**config.mk**
```make
export PLATFORM = asap7
export DESIGN_NAME = egg_round_ctrl
export DESIGN_NICKNAME = d
export VERILOG_FILES = /design/src/rtl/egg_round_ctrl.sv
export SDC_FILE = /design/constraint.sdc
export NUM_CORES = 1
export LEC_CHECK = 0
export BUFFER_PORTS_ARGS = -buffer_cell BUFx3_ASAP7_75t_R
export CORE_AREA = 1.2 1.2 11.3 11.5
export CORNER = WC
export DETAILED_ROUTE_END_ITERATION = 16
export DIE_AREA = 0 0 12.5 12.7
export PLACE_DENSITY_LB_ADDON = 0.05
export SETUP_SLACK_MARGIN = 10.0
export SKIP_LAST_GASP = 1
export SLEW_MARGIN = 0
export SYNTH_ARGS = -nofsm -noshare
export SYNTH_HDL_FRONTEND = slang
export SYNTH_SLANG_ARGS = --single-unit
```
**constraint.sdc**
```tcl
# times in ps, capacitances in fF
create_clock -name clk -period 700 [get_ports clk]
set_input_delay 35 -clock clk [delete_from_list [all_inputs] [get_ports clk]]
set_output_delay 35 -clock clk [all_outputs]
set_load 5 [all_outputs]
```
**src/rtl/egg_round_ctrl.sv**
```systemverilog
// egg_round_ctrl: whack-an-egg round sequencer with a ms tick prescaler, scoring and lives.
// Define ROUND_SPEEDUP_EN to shrink the display window as the score rises.
module egg_round_ctrl #(
  parameter int TICK_DIV   = 50000,
  parameter int SHOW_MS    = 1000,
  parameter int GAP_MS     = 300,
  parameter int SHOW_MIN   = 250,
  parameter int SPEED_STEP = 50
) (
  input  logic        clk,
  input  logic        rst,
  input  logic        start,
  input  logic [15:0] hit_key,
  input  logic [16:0] rnd_pos,
  input  logic [1:0]  rnd_color,
  output logic        remake,
  output logic [15:0] egg_pos,
  output logic [1:0]  egg_color,
  output logic [7:0]  score,
  output logic [1:0]  lives,
  output logic        game_over,
  output logic        hit_flag
);
  localparam int DW = $clog2(TICK_DIV);
  localparam logic [DW-1:0] DIV_LAST = DW'(TICK_DIV - 1);

  localparam logic [2:0] IDLE  = 3'd0;
  localparam logic [2:0] SPAWN = 3'd1;
  localparam logic [2:0] WAIT  = 3'd2;
  localparam logic [2:0] SHOW  = 3'd3;
  localparam logic [2:0] GAP   = 3'd4;
  localparam logic [2:0] OVER  = 3'd5;

  logic [2:0]    state, state_next;
  logic [DW-1:0] div_cnt;
  logic [15:0]   cnt;
  logic [15:0]   window;
  logic [15:0]   cand;
  logic          tick, pos_valid, hit, bomb, expire, lose;
  logic [1:0]    lives_dec;
  logic [8:0]    sum;
  logic [7:0]    score_sat;

`ifdef ROUND_SPEEDUP_EN
  int reduce;
  always_comb begin
    reduce = int'(score[7:3]) * SPEED_STEP;
    // Compare before subtracting so the window never wraps below SHOW_MIN.
    if (reduce >= SHOW_MS - SHOW_MIN)
      window = 16'(SHOW_MIN);
    else
      window = 16'(SHOW_MS - reduce);
  end
`else
  assign window = 16'(SHOW_MS);
`endif

  assign tick      = (div_cnt == DIV_LAST);
  assign cand      = rnd_pos[16:1];
  assign pos_valid = !rnd_pos[0] && (cand != 16'd0) && ((cand & (cand - 16'd1)) == 16'd0)
                     && (rnd_color != 2'b00);
  assign hit       = |(hit_key & egg_pos);
  assign bomb      = (egg_color == 2'b11);
  assign expire    = tick && (cnt <= 16'd1);
  // A hit outranks a simultaneous expiry.
  assign lose      = hit ? bomb : (expire && !bomb);
  assign lives_dec = (lives == 2'd0) ? 2'd0 : lives - 2'd1;
  assign sum       = {1'b0, score} + ((egg_color == 2'b10) ? 9'd2 : 9'd1);
  assign score_sat = sum[8] ? 8'hFF : sum[7:0];

  assign remake    = (state == SPAWN);
  assign game_over = (state == OVER);

  always_comb begin
    state_next = state;
    case (state)
      IDLE, OVER: if (start) state_next = SPAWN;
      SPAWN:      state_next = WAIT;
      WAIT:       state_next = pos_valid ? SHOW : SPAWN;
      SHOW:       if (hit || expire) state_next = (lose && lives_dec == 2'd0) ? OVER : GAP;
      GAP:        if (tick && cnt <= 16'd1) state_next = SPAWN;
      default:    state_next = IDLE;
    endcase
  end

  always_ff @(posedge clk or posedge rst) begin
    if (rst) begin
      state     <= IDLE;
      div_cnt   <= '0;
      cnt       <= '0;
      egg_pos   <= '0;
      egg_color <= '0;
      score     <= '0;
      lives     <= '0;
      hit_flag  <= 1'b0;
    end else begin
      state    <= state_next;
      hit_flag <= 1'b0;
      // Prescaler phase is realigned whenever a timed state begins.
      if ((state_next == SHOW || state_next == GAP) && state_next != state)
        div_cnt <= '0;
      else if (tick)
        div_cnt <= '0;
      else
        div_cnt <= div_cnt + 1'b1;

      case (state)
        IDLE, OVER: begin
          if (start) begin
            score <= 8'd0;
            lives <= 2'd3;
          end
        end
        WAIT: begin
          if (pos_valid) begin
            egg_pos   <= cand;
            egg_color <= rnd_color;
            cnt       <= window;
          end
        end
        SHOW: begin
          if (hit || expire) begin
            egg_pos   <= '0;
            egg_color <= '0;
            cnt       <= 16'(GAP_MS);
            if (lose) lives <= lives_dec;
            if (hit && !bomb) begin
              score    <= score_sat;
              hit_flag <= 1'b1;
            end
          end else if (tick) begin
            cnt <= cnt - 16'd1;
          end
        end
        GAP: if (tick) cnt <= cnt - 16'd1;
        default: ;
      endcase
    end
  end
endmodule

```
==> impl_results.md, run 1 <==
- # setup viols final: 0
- Post-Place Cells: 574
- Commonest cells after routing, fill and taps aside: BUFx3, DFFASRHQNx1, TIEHIx1
- Final net count: 588
- Post-synth top area cell: DFFASRHQNx1
- Gate Count Post-Synth: 379
- Worst slew pin tran: 207 ps
- WP buf/inv: 1
- Cell variety after synth: 35
- Mean Syn Cell Area: 0.144 um^2
- Slowest cell on the critical path: DFFASRHQNx1
- Initial Util: 54.6%
- Max-slew violation count: 0
- Synth warn: 1
- Peak Freq: 1570 MHz
- CTS root buffer: BUFx2
- RSZ-0062 raised after global routing: no
- Critical Path Max Stage Delay: 126 ps
- Core area: 100 um^2
- Leakage: 775 nW
- Worst setup EP type: flop
- DRT iter0 DRCs: 83
- Routed WL: 1130 um
- Total CTS buffers: 9
- Hold Path Class: in -> reg
- Max-slew headroom: 35.2%
- Combinational share of power: 37.9%
- Post-Syn Area: 54.7 um^2
- Placement Cell Area: 64.9 um^2
- Post-layout minimum cycle time: 638 ps
- Largest net degree at the start of global routing: 47
- Fin area: 69.5 um^2
- Crit path required time: 767 ps
- CTS tree: built
- Critical Path Start Type: flop
- Detailed-route via count: 4321
- Final Hold Vio Count: 0
- Setup TNS: 0 ps
- Clock transition at path regs: 48 ps
- DRT Pass-1 Iters: 4
- Post-route DRC: 0
- CP top delay family: simple AND/OR/NAND/NOR gates
- Final core utilization: 69.2%
- Total congestion overflow: 0
- Switching portion of total power: 38.3%
- Worst path most repeated cell: OR4x1
- Power Density: 3460 nW/um^2
- Maxcap violations: 0
- Diode count: 0
- Setup Skew: 8.81 ps
- Die extent in x: 12.5 um
- Area share of the largest cell type after synthesis: 44.3%
- Post-DR vias/cell: 6.88
- Number of global-route vias before repair: 3952
- Die Y: 12.7 um
- Status: finished clean
- Non-Filler Instances: 628
- Commonest non-fill, non-tap cell in the layout: BUFx3
- H-tree depth: 3
- Sequential share of power: 35.7%
- GR Util All Layers: 8.91%
- Gpl congestion: 0.589
- Hpwl dp: 834 um
- CP Class: reg -> reg
- Peak supply drop: 1.62 mV
- Clock power frac: 26.5%
- Routed wire length per instance: 1.80 um
- P_sw: 0.0920 mW
- Share of cells above drive strength 1: 34.7%
- I/O pin cnt: 69
- Post-synthesis sequential area ratio: 44.3%
- Latest clock arrival within the worst-skew pair: 96 ps
- Seq cells post-synth: 64
- Dominant synthesized flop cell: DFFASRHQNx1
- Worst Path Max Fanout: 16
- Die area: 159 um^2
- Total power draw: 0.241 mW
- Num Clock Sinks: 64
- Area Overhead vs Synth: 26.9%
- Top cells by area, synth: DFFASRHQNx1, AO22x1, AND4x1
- First-pass GRT wire length: 1830 um
- Asr flop ratio synth: 100%
- Crit path DAT: 705 ps
- Post-route ant nets: 0
- I/O Buffers: 68
- Fin crit share: 91.2%
- Crit-path cells: OR4x1 > BUFx2 > NOR2x1 > AND4x1 > NAND2x1 > AO32x1 > AOI21x1 > OR4x1 > AND4x2
- FP Rows: 37
- # resized after CTS: 0
- Clock buffer depth: 2
- Int Pwr: 0.148 mW
==> worst reg2reg max path, delay by kind of cell, from the launching register on <==
family	cells	stage delay, ps
simple gates	6	362
flops	1	126
compound gates	2	77
buf+inv	1	46
==> power by group through the flow <==
stage | Sequential (mW) | Combinational [mW] | Clock (mW)
after floorplan | 0.0860 | 0.0736 | 0
final | 0.0858 | 0.0911 | 0.0636
after detailed placement | 0.0877 | 0.0880 | 0
after global routing | 0.0868 | 0.0956 | 0.0670
after global placement | 0.0876 | 0.0872 | 0
after CTS | 0.0859 | 0.0909 | 0.0642
==> state kept, by name, indices dropped and copies added, names as in the netlist <==
name       count
egg_color      2
cnt           16
state          3
hit_flag       1
div_cnt       16
lives          2
score          8
egg_pos       16
==> synth_stat cells, types with 2 or more instances <==
| cell | number |
|---|---|
| MAJx2 | 3 |
| AO22x1 | 24 |
| OA21x2 | 19 |
| BUFx3 | 2 |
| AO211x2 | 2 |
| AND2x2 | 12 |
| NAND2x1 | 14 |
| OAI21x1 | 8 |
| AND5x1 | 4 |
| NOR2x1 | 6 |
| AOI21x1 | 8 |
| AND4x1 | 29 |
| AO32x1 | 4 |
| AO221x1 | 3 |
| DFFASRHQNx1 | 64 |
| XOR2x2 | 6 |
| BUFx2 | 11 |
| OR2x2 | 4 |
| NOR3x1 | 3 |
| OR3x1 | 20 |
| OA211x2 | 8 |
| OR5x1 | 4 |
| NAND3x1 | 2 |
| OAI22x1 | 5 |
| AO21x1 | 12 |
| OR4x1 | 10 |
| AND3x1 | 20 |
| INVx1 | 57 |
| XNOR2x2 | 9 |
==> kinds of logic (layout without fill, tap and decap cells) <==
group	count (synthesis)	in the layout	share of synthesized area, %
other cells	1	64	0.0799
compound gates	95	95	20.9
flops	64	64	44.3
fa+ha+maj	3	3	0.719
simple gates	130	130	23.0
buf+inv	70	182	6.34
xor+xnor	16	16	4.71
==> repair_timing <==
action,4_1_cts,5_1_grt
hold endpoints to repair,64,1
setup endpoints to repair,0,0
hold buffers,38,1
setup buffers,0,0
==> layer usage <==
metal | share of wire [%] | routed length, um | global-route usage, %
M6 | 0 | 0 | 0
M3 | 48 | 544 | 16.7
M5 | 5.3 | 60 | 3.83
M7 | 0 | 0 | 0
M4 | 8.8 | 100 | 2.94
M2 | 38 | 424 | 20.6
==> per-stage QoR <==
| step | hold slack [ps] | setup slack, ps |
|---|---|---|
| after global routing | 4.04 | 41.5 |
| after CTS | 4.33 | 65.5 |
| after detailed placement | 71.7 | 71.9 |
| after floorplan | 44.4 | 77.8 |
| after global placement | 70.9 | 77.5 |
| final | 13.6 | 61.8 |
==> path summary, 6_finish.rpt <==
path                         startpoint           end  slack (ps)  cells past startpoint
setup / recovery             div_cnt[0]   div_cnt[15]          62                      9
hold / removal             rnd_color[1]  egg_color[1]          14                      4
setup reg to reg             div_cnt[0]   div_cnt[15]          62                      9
hold reg to reg                  cnt[5]        cnt[5]          83                      1
max in group asynchronous           rst    div_cnt[4]         494                      5
min in group asynchronous           rst      score[1]          32                      4
==> final cells by class <==
cell class              instances  area [um^2]
flip-flops and latches         64         24.3
tie cells                      64         2.80
clock buffers                  15         1.75
multi-input cells             244         27.0
inverters                      57         2.52
well taps                      74         2.16
fillers                       517         30.9
repair buffers                110         9.01
Note: power is estimated with default switching activity, not from simulation.
==> run 2, diff against run 1 <==
--- a/config.mk
+++ b/config.mk
@@ -6,10 +6,10 @@
 export NUM_CORES = 1
 export LEC_CHECK = 0
 export BUFFER_PORTS_ARGS = -buffer_cell BUFx3_ASAP7_75t_R
-export CORE_AREA = 1.2 1.2 11.3 11.5
+export CORE_AREA = 1.2 1.2 16.1 16.3
 export CORNER = WC
 export DETAILED_ROUTE_END_ITERATION = 16
-export DIE_AREA = 0 0 12.5 12.7
+export DIE_AREA = 0 0 17.3 17.5
 export PLACE_DENSITY_LB_ADDON = 0.05
 export SETUP_SLACK_MARGIN = 10.0
 export SKIP_LAST_GASP = 1
==> impl_results.md, run 2 (same netlist as run 1, synthesis figures left out) <==
- Crit path DAT: 707 ps (+2 ps)
- Die extent in x: 17.3 um (+38%)
- Register Area: 24.3 um^2 (unchanged)
- Final Hold Vio Count: 0 (unchanged)
- Multi-input gate area: 27.0 um^2 (unchanged)
- Crit path required time: 762 ps (-5 ps)
- Initial Util: 24.8% (-30 points)
- FP Rows: 55 (+49%)
- GR Util All Layers: 5.68% (-3.2 points)
- Worst setup EP type: flop
- Largest net degree at the start of global routing: 43 (-8.5%)
- Clock buffer depth: 2 (unchanged)
- Post-route DRC: 0 (unchanged)
- Routed wire length per instance: 2.10 um (+17%)
- Post-DR vias/cell: 6.59 (-4.2%)
- Share of cells above drive strength 1: 34.5% (-0.12 points)
- Leakage: 776 nW (+0.13%)
- H-tree depth: 3 (unchanged)
- Worst slew pin tran: 205 ps (-1.87 ps)
- CTS root buffer: BUFx4
- Gpl congestion: 0.563 (-4.4%)
- I/O Buffers: 68 (unchanged)
- Maxcap violations: 0 (unchanged)
- Status: finished clean
- Latest clock arrival within the worst-skew pair: 91 ps (-5 ps)
- First-pass GRT wire length: 2170 um (+19%)
- Number of global-route vias before repair: 4238 (+7.2%)
- Worst setup path start: div_cnt[0]
- Clock transition at path regs: 33 ps (-15 ps)
- Core area: 221 um^2 (+120%)
- RSZ-0062 raised after global routing: no
- Total congestion overflow: 0 (unchanged)
- Die Y: 17.5 um (+38%)
- CP Class: reg -> reg
- CTS tree: built
- Max-slew violation count: 0 (unchanged)
- Place WS: 58.9 ps (-13.0 ps)
- Post-Place Cells: 610 (+6.3%)
- Final core utilization: 32.0% (-37 points)
- DRT iter0 DRCs: 97 (+17%)
- Peak Freq: 1550 MHz (-1.1%)
- Max-slew headroom: 35.8% (+0.58 points)
- Critical Path Start Type: flop
- Critical hold path startpoint: start
- Area Overhead vs Synth: 28.8%
- Post-layout minimum cycle time: 645 ps (+7.02 ps)
- Worst Setup EP: div_cnt[15]
- DRT Pass-1 Iters: 4 (unchanged)
- Peak supply drop: 0.957 mV (-41%)
- Setup TNS: 0 ps (unchanged)
- FILL cells: 1120 (+120%)
- Total CTS buffers: 9 (unchanged)
- Power Density: 3500 nW/um^2 (+1.2%)
- Routed WL: 1390 um (+23%)
- I/O pin cnt: 69 (unchanged)
- Detailed-route via count: 4371 (+1.2%)
- Final net count: 586 (-0.34%)
- Hold Path Class: in -> reg
- Largest registers: cnt: 16 flops, div_cnt: 16 flops, egg_pos: 16 flops
- Num Clock Sinks: 64 (unchanged)
- Final worst slack: 54.7 ps (-7.02 ps)
- Postcts setup bufs: 0 (unchanged)
- Fin crit share: 92.2% (+1.0 points)
- Die area: 303 um^2 (+91%)
- Setup Skew: 5.76 ps (-3.05 ps)
- Non-Filler Instances: 663 (+5.6%)
- Diode count: 0 (unchanged)
- Commonest cells after routing, fill and taps aside: BUFx3, DFFASRHQNx1, TIEHIx1
- Post-route ant nets: 0 (unchanged)
- # setup viols final: 0 (unchanged)
- Worst Path Max Fanout: 6 (-10)
- R2r endpoint: div_cnt[15]
- Hold slack: 5.36 ps (-8.20 ps)
- Commonest non-fill, non-tap cell in the layout: BUFx3
- Flop-to-flop setup slack: 55 ps (-7 ps)
- Worst r2r src: div_cnt[0]
- Hpwl dp: 1000 um (+20%)
- Reg2reg path depth: 8 (-1)
[run 2: changes by cell type in the layout (fill, tap and decap cells not counted)]
cell and delta:
BUFx10 -3, BUFx2 -10, BUFx4 +9, BUFx8 +2, INVx3 +1
[run 2: final cells by class]
type	instances	share of cell area, %
Sequential cell	64	34.4
Clock buffer	15	2.58
Tap cell	110	4.55
Timing Repair Buffer	108	12.6
Inverter	57	3.58
Tie cell	64	3.97
Multi-Input combinational cell	244	38.2
Clock inverter	1	0.103
[run 2: report_power, final]
group | internal (mW) | total, mW | switching, mW
Combinational | 0.0406 | 0.0919 | 0.0507
Clock | 0.0375 | 0.0688 | 0.0313
Sequential | 0.0728 | 0.0865 | 0.0135
[run 2: what timing repair did]
item | 4_1_cts | 5_1_grt
setup endpoints to repair | 0 | 0
gates resized for setup | 0 | 0
hold endpoints to repair | 59 | 0
hold buffers | 37 | 0
[run 2: how the worst min path moves through the flow]
stage	cells past startpoint	slack [ps]	end
2_1_floorplan	1	44	egg_color[0]
3_3_place_gp	2	72	egg_pos[14]
3_5_place_dp	2	72	egg_pos[14]
4_1_cts	5	0.1	state[2]
5_1_grt	5	2	state[2]
6_report	5	5	state[2]
[run 2: routing by layer]
layer,track usage [%],part of all wire (%),wire [um],vias to the layer above
M4,2.10,6.0,84,60
M6,0,0,0,0
M5,1.90,3.7,52,0
M2,12.5,41,577,2498
M7,0,0,0,-
M1,-,-,-,1644
M3,11.3,49,679,169
[run 2: per-stage QoR]
stage          power, mW  cell area (um^2)
5_1_grt            0.259              70.5
4_1_cts            0.251              70.5
6_report           0.247              70.5
2_1_floorplan      0.160              57.5
3_3_place_gp       0.178              65.9
3_5_place_dp       0.178              65.9
[run 2: critical path, stage by stage, from the launching register on]
cell	delay (ps)
DFFASRHQNx1	122
OR4x1	94
OR5x1	101
OR4x1	78
OR2x2	51
OR3x1	57
OR2x2	43
XNOR2x1	17
AND4x2	52
==> run 3, diff against run 2 <==
--- a/config.mk
+++ b/config.mk
@@ -6,10 +6,13 @@
 export NUM_CORES = 1
 export LEC_CHECK = 0
 export BUFFER_PORTS_ARGS = -buffer_cell BUFx3_ASAP7_75t_R
+export CELL_PAD_IN_SITES_DETAIL_PLACEMENT = 1
+export CELL_PAD_IN_SITES_GLOBAL_PLACEMENT = 1
 export CORE_AREA = 1.2 1.2 16.1 16.3
 export CORNER = WC
 export DETAILED_ROUTE_END_ITERATION = 16
 export DIE_AREA = 0 0 17.3 17.5
+export GPL_TIMING_DRIVEN = 0
 export PLACE_DENSITY_LB_ADDON = 0.05
 export SETUP_SLACK_MARGIN = 10.0
 export SKIP_LAST_GASP = 1
==> impl_results.md, run 3 (same netlist as run 1, synthesis figures left out) <==
- Crit. path cell count: 9 (+1)
- Worst setup EP type: flop
- Crit path required time: 783 ps (+22 ps)
- Diode count: 0 (unchanged)
- Worst r2r src: cnt[1]
- Hold Path Class: in -> reg
- Worst slew pin tran: 121 ps (-84.5 ps)
- Status: finished clean
- Postcts setup bufs: 0 (unchanged)
- WP buf/inv: 1 (+1)
- Largest registers: cnt: 16 flops, div_cnt: 16 flops, egg_pos: 16 flops
- Fin area: 71.9 um^2 (+1.9%)
- Final Hold Vio Count: 0 (unchanged)
- Hold depth: 5 (unchanged)
- H-tree depth: 3 (unchanged)
- DRT Pass-1 Iters: 4 (unchanged)
- Power Density: 3550 nW/um^2 (+1.3%)
- # setup viols final: 0 (unchanged)
- Detailed-route via count: 4464 (+2.1%)
- Routed wire length per instance: 2.17 um (+3.4%)
- Clock buffer depth: 2 (unchanged)
- Routed WL: 1470 um (+5.2%)
- RSZ-0062 raised after global routing: no
- Reg2reg path depth: 9 (+1)
- Placement Cell Area: 67.2 um^2 (+2.0%)
- Slowest cell on the critical path: DFFASRHQNx1
- Num Clock Sinks: 64 (unchanged)
- Share of cells above drive strength 1: 35.9% (+1.4 points)
- Initial Util: 24.8% (unchanged)
- CTS root buffer: BUFx4
- Critical hold path startpoint: start
- Post-route DRC: 0 (unchanged)
- Leakage: 805 nW (+3.7%)
- Post-DR vias/cell: 6.61 (+0.31%)
- Gpl congestion: 0.530 (-5.9%)
- Max-slew headroom: 62.2% (+26 points)
- Die extent in x: 17.3 um (unchanged)
- Critical Path Start Type: flop
- Peak supply drop: 1.03 mV (+7.9%)
- DRT iter0 DRCs: 124 (+28%)
- Hold EP: state[2]
- Number of global-route vias before repair: 4395 (+3.7%)
- Total CTS buffers: 9 (unchanged)
- Crit path DAT: 733 ps (+26 ps)
- Die area: 303 um^2 (unchanged)
- Area Overhead vs Synth: 31.3%
- Largest net degree at the start of global routing: 28 (-35%)
- Fin crit share: 92.8% (+0.61 points)
- # resized after CTS: 0 (unchanged)
- I/O pin cnt: 69 (unchanged)
- Post-layout minimum cycle time: 650 ps (+4.27 ps)
- Worst Path Max Fanout: 10 (+4)
- Core area: 221 um^2 (unchanged)
- Hpwl dp: 1110 um (+11%)
- Clock transition at path regs: 33 ps (about the same)
- Final net count: 599 (+2.2%)
- R2r endpoint: div_cnt[0]
- Latest clock arrival within the worst-skew pair: 93 ps (about the same)
- CP Class: reg -> reg
- Crit-path cells: AND5x1 > AND3x1 > AND4x1 > NAND2x1 > AND4x1 > OR4x1 > OR4x1 > BUFx3 > AND3x1
- Post-route ant nets: 0 (unchanged)
- CTS tree: built
- Setup Skew: 7.57 ps (+1.81 ps)
- First-pass GRT wire length: 2300 um (+6.1%)
- Maxcap violations: 0 (unchanged)
- Critical Path Max Stage Delay: 119 ps (-2 ps)
- Die Y: 17.5 um (unchanged)
- I/O Buffers: 68 (unchanged)
- GR Util All Layers: 6.03% (+0.35 points)
- Flop-to-flop setup slack: 50 ps (-4 ps)
- FP Rows: 55 (unchanged)
- Commonest non-fill, non-tap cell in the layout: BUFx3
- Max-slew violation count: 0 (unchanged)
- Peak Freq: 1540 MHz (-0.66%)
- Total congestion overflow: 0 (unchanged)
- CP top delay family: simple AND/OR/NAND/NOR gates
- Setup TNS: 0 ps (unchanged)
- Commonest cells after routing, fill and taps aside: BUFx3, DFFASRHQNx1, TIEHIx1
==> run 3: cell count changes in the layout (fill, tap and decap cells not counted) <==
cell | previous run | this run
BUFx2 | 42 | 50
BUFx12 | 0 | 1
BUFx3 | 68 | 70
BUFx16f | 0 | 1
BUFx10 | 2 | 3
BUFx8 | 2 | 1
==> run 3: report_power, final <==
part | switching (mW) | total, mW | internal [mW]
combinational | 0.0531 | 0.0990 | 0.0453
clock | 0.0319 | 0.0692 | 0.0373
sequential | 0.0140 | 0.0869 | 0.0728
total | 0.0990 | 0.255 | 0.155
==> run 3: cell type report <==
type                            count  area [um^2]
Clock buffer                       14         1.78
Multi-Input combinational cell    244         27.0
Tap cell                          110         3.21
Tie cell                           64         2.80
Timing Repair Buffer              108         9.27
Fill cell                        1284          149
Sequential cell                    64         24.3
Inverter                           57         2.52
Buffer                             13        0.977
Clock inverter                      1       0.0729
==> run 3: what timing repair did <==
action                                 in CTS  in global routing
setup endpoints to repair                   0                  0
hold buffers                               36                  2
endpoints found under the hold margin      40                  2
==> run 3: worst max path at each step <==
stage	start	endpoint	slack, ps
3_5_place_dp	div_cnt[0]	div_cnt[15]	50
5_1_grt	cnt[1]	div_cnt[0]	20
3_3_place_gp	cnt[1]	div_cnt[14]	53
6_report	cnt[1]	div_cnt[0]	50
2_1_floorplan	div_cnt[0]	div_cnt[15]	78
4_1_cts	cnt[1]	div_cnt[0]	43
==> run 3: tightest hold or removal path: cells and delay by family <==
family / cells / cell delay (ps)
AO/OA/AOI/OAI: 2 / 45
buffers and inverters: 3 / 42
==> run 3: metrics by stage <==
| step | instances | setup WS (ps) | util [%] | hold slack (ps) | power, mW |
|---|---|---|---|---|---|
| after detailed placement | 622 | 50.0 | 30.5 | 70.2 | 0.185 |
| after global routing | 675 | 20.4 | 32.6 | 2.12 | 0.266 |
| final | 675 | 50.5 | 32.6 | 8.41 | 0.255 |
| after CTS | 673 | 43.3 | 32.5 | 0.177 | 0.258 |
| after floorplan | 442 | 77.8 | - | 44.4 | 0.160 |
| after global placement | 620 | 53.2 | 30.2 | 71.3 | 0.184 |
==> run 3: routing by layer <==
layer,wire length (um),GRT usage (%),up-vias
M7,0,0,-
M6,0,0,0
M5,57,2.21,0
M4,50,1.52,54
M3,719,12.0,116
M2,639,13.7,2624
M1,-,-,1670
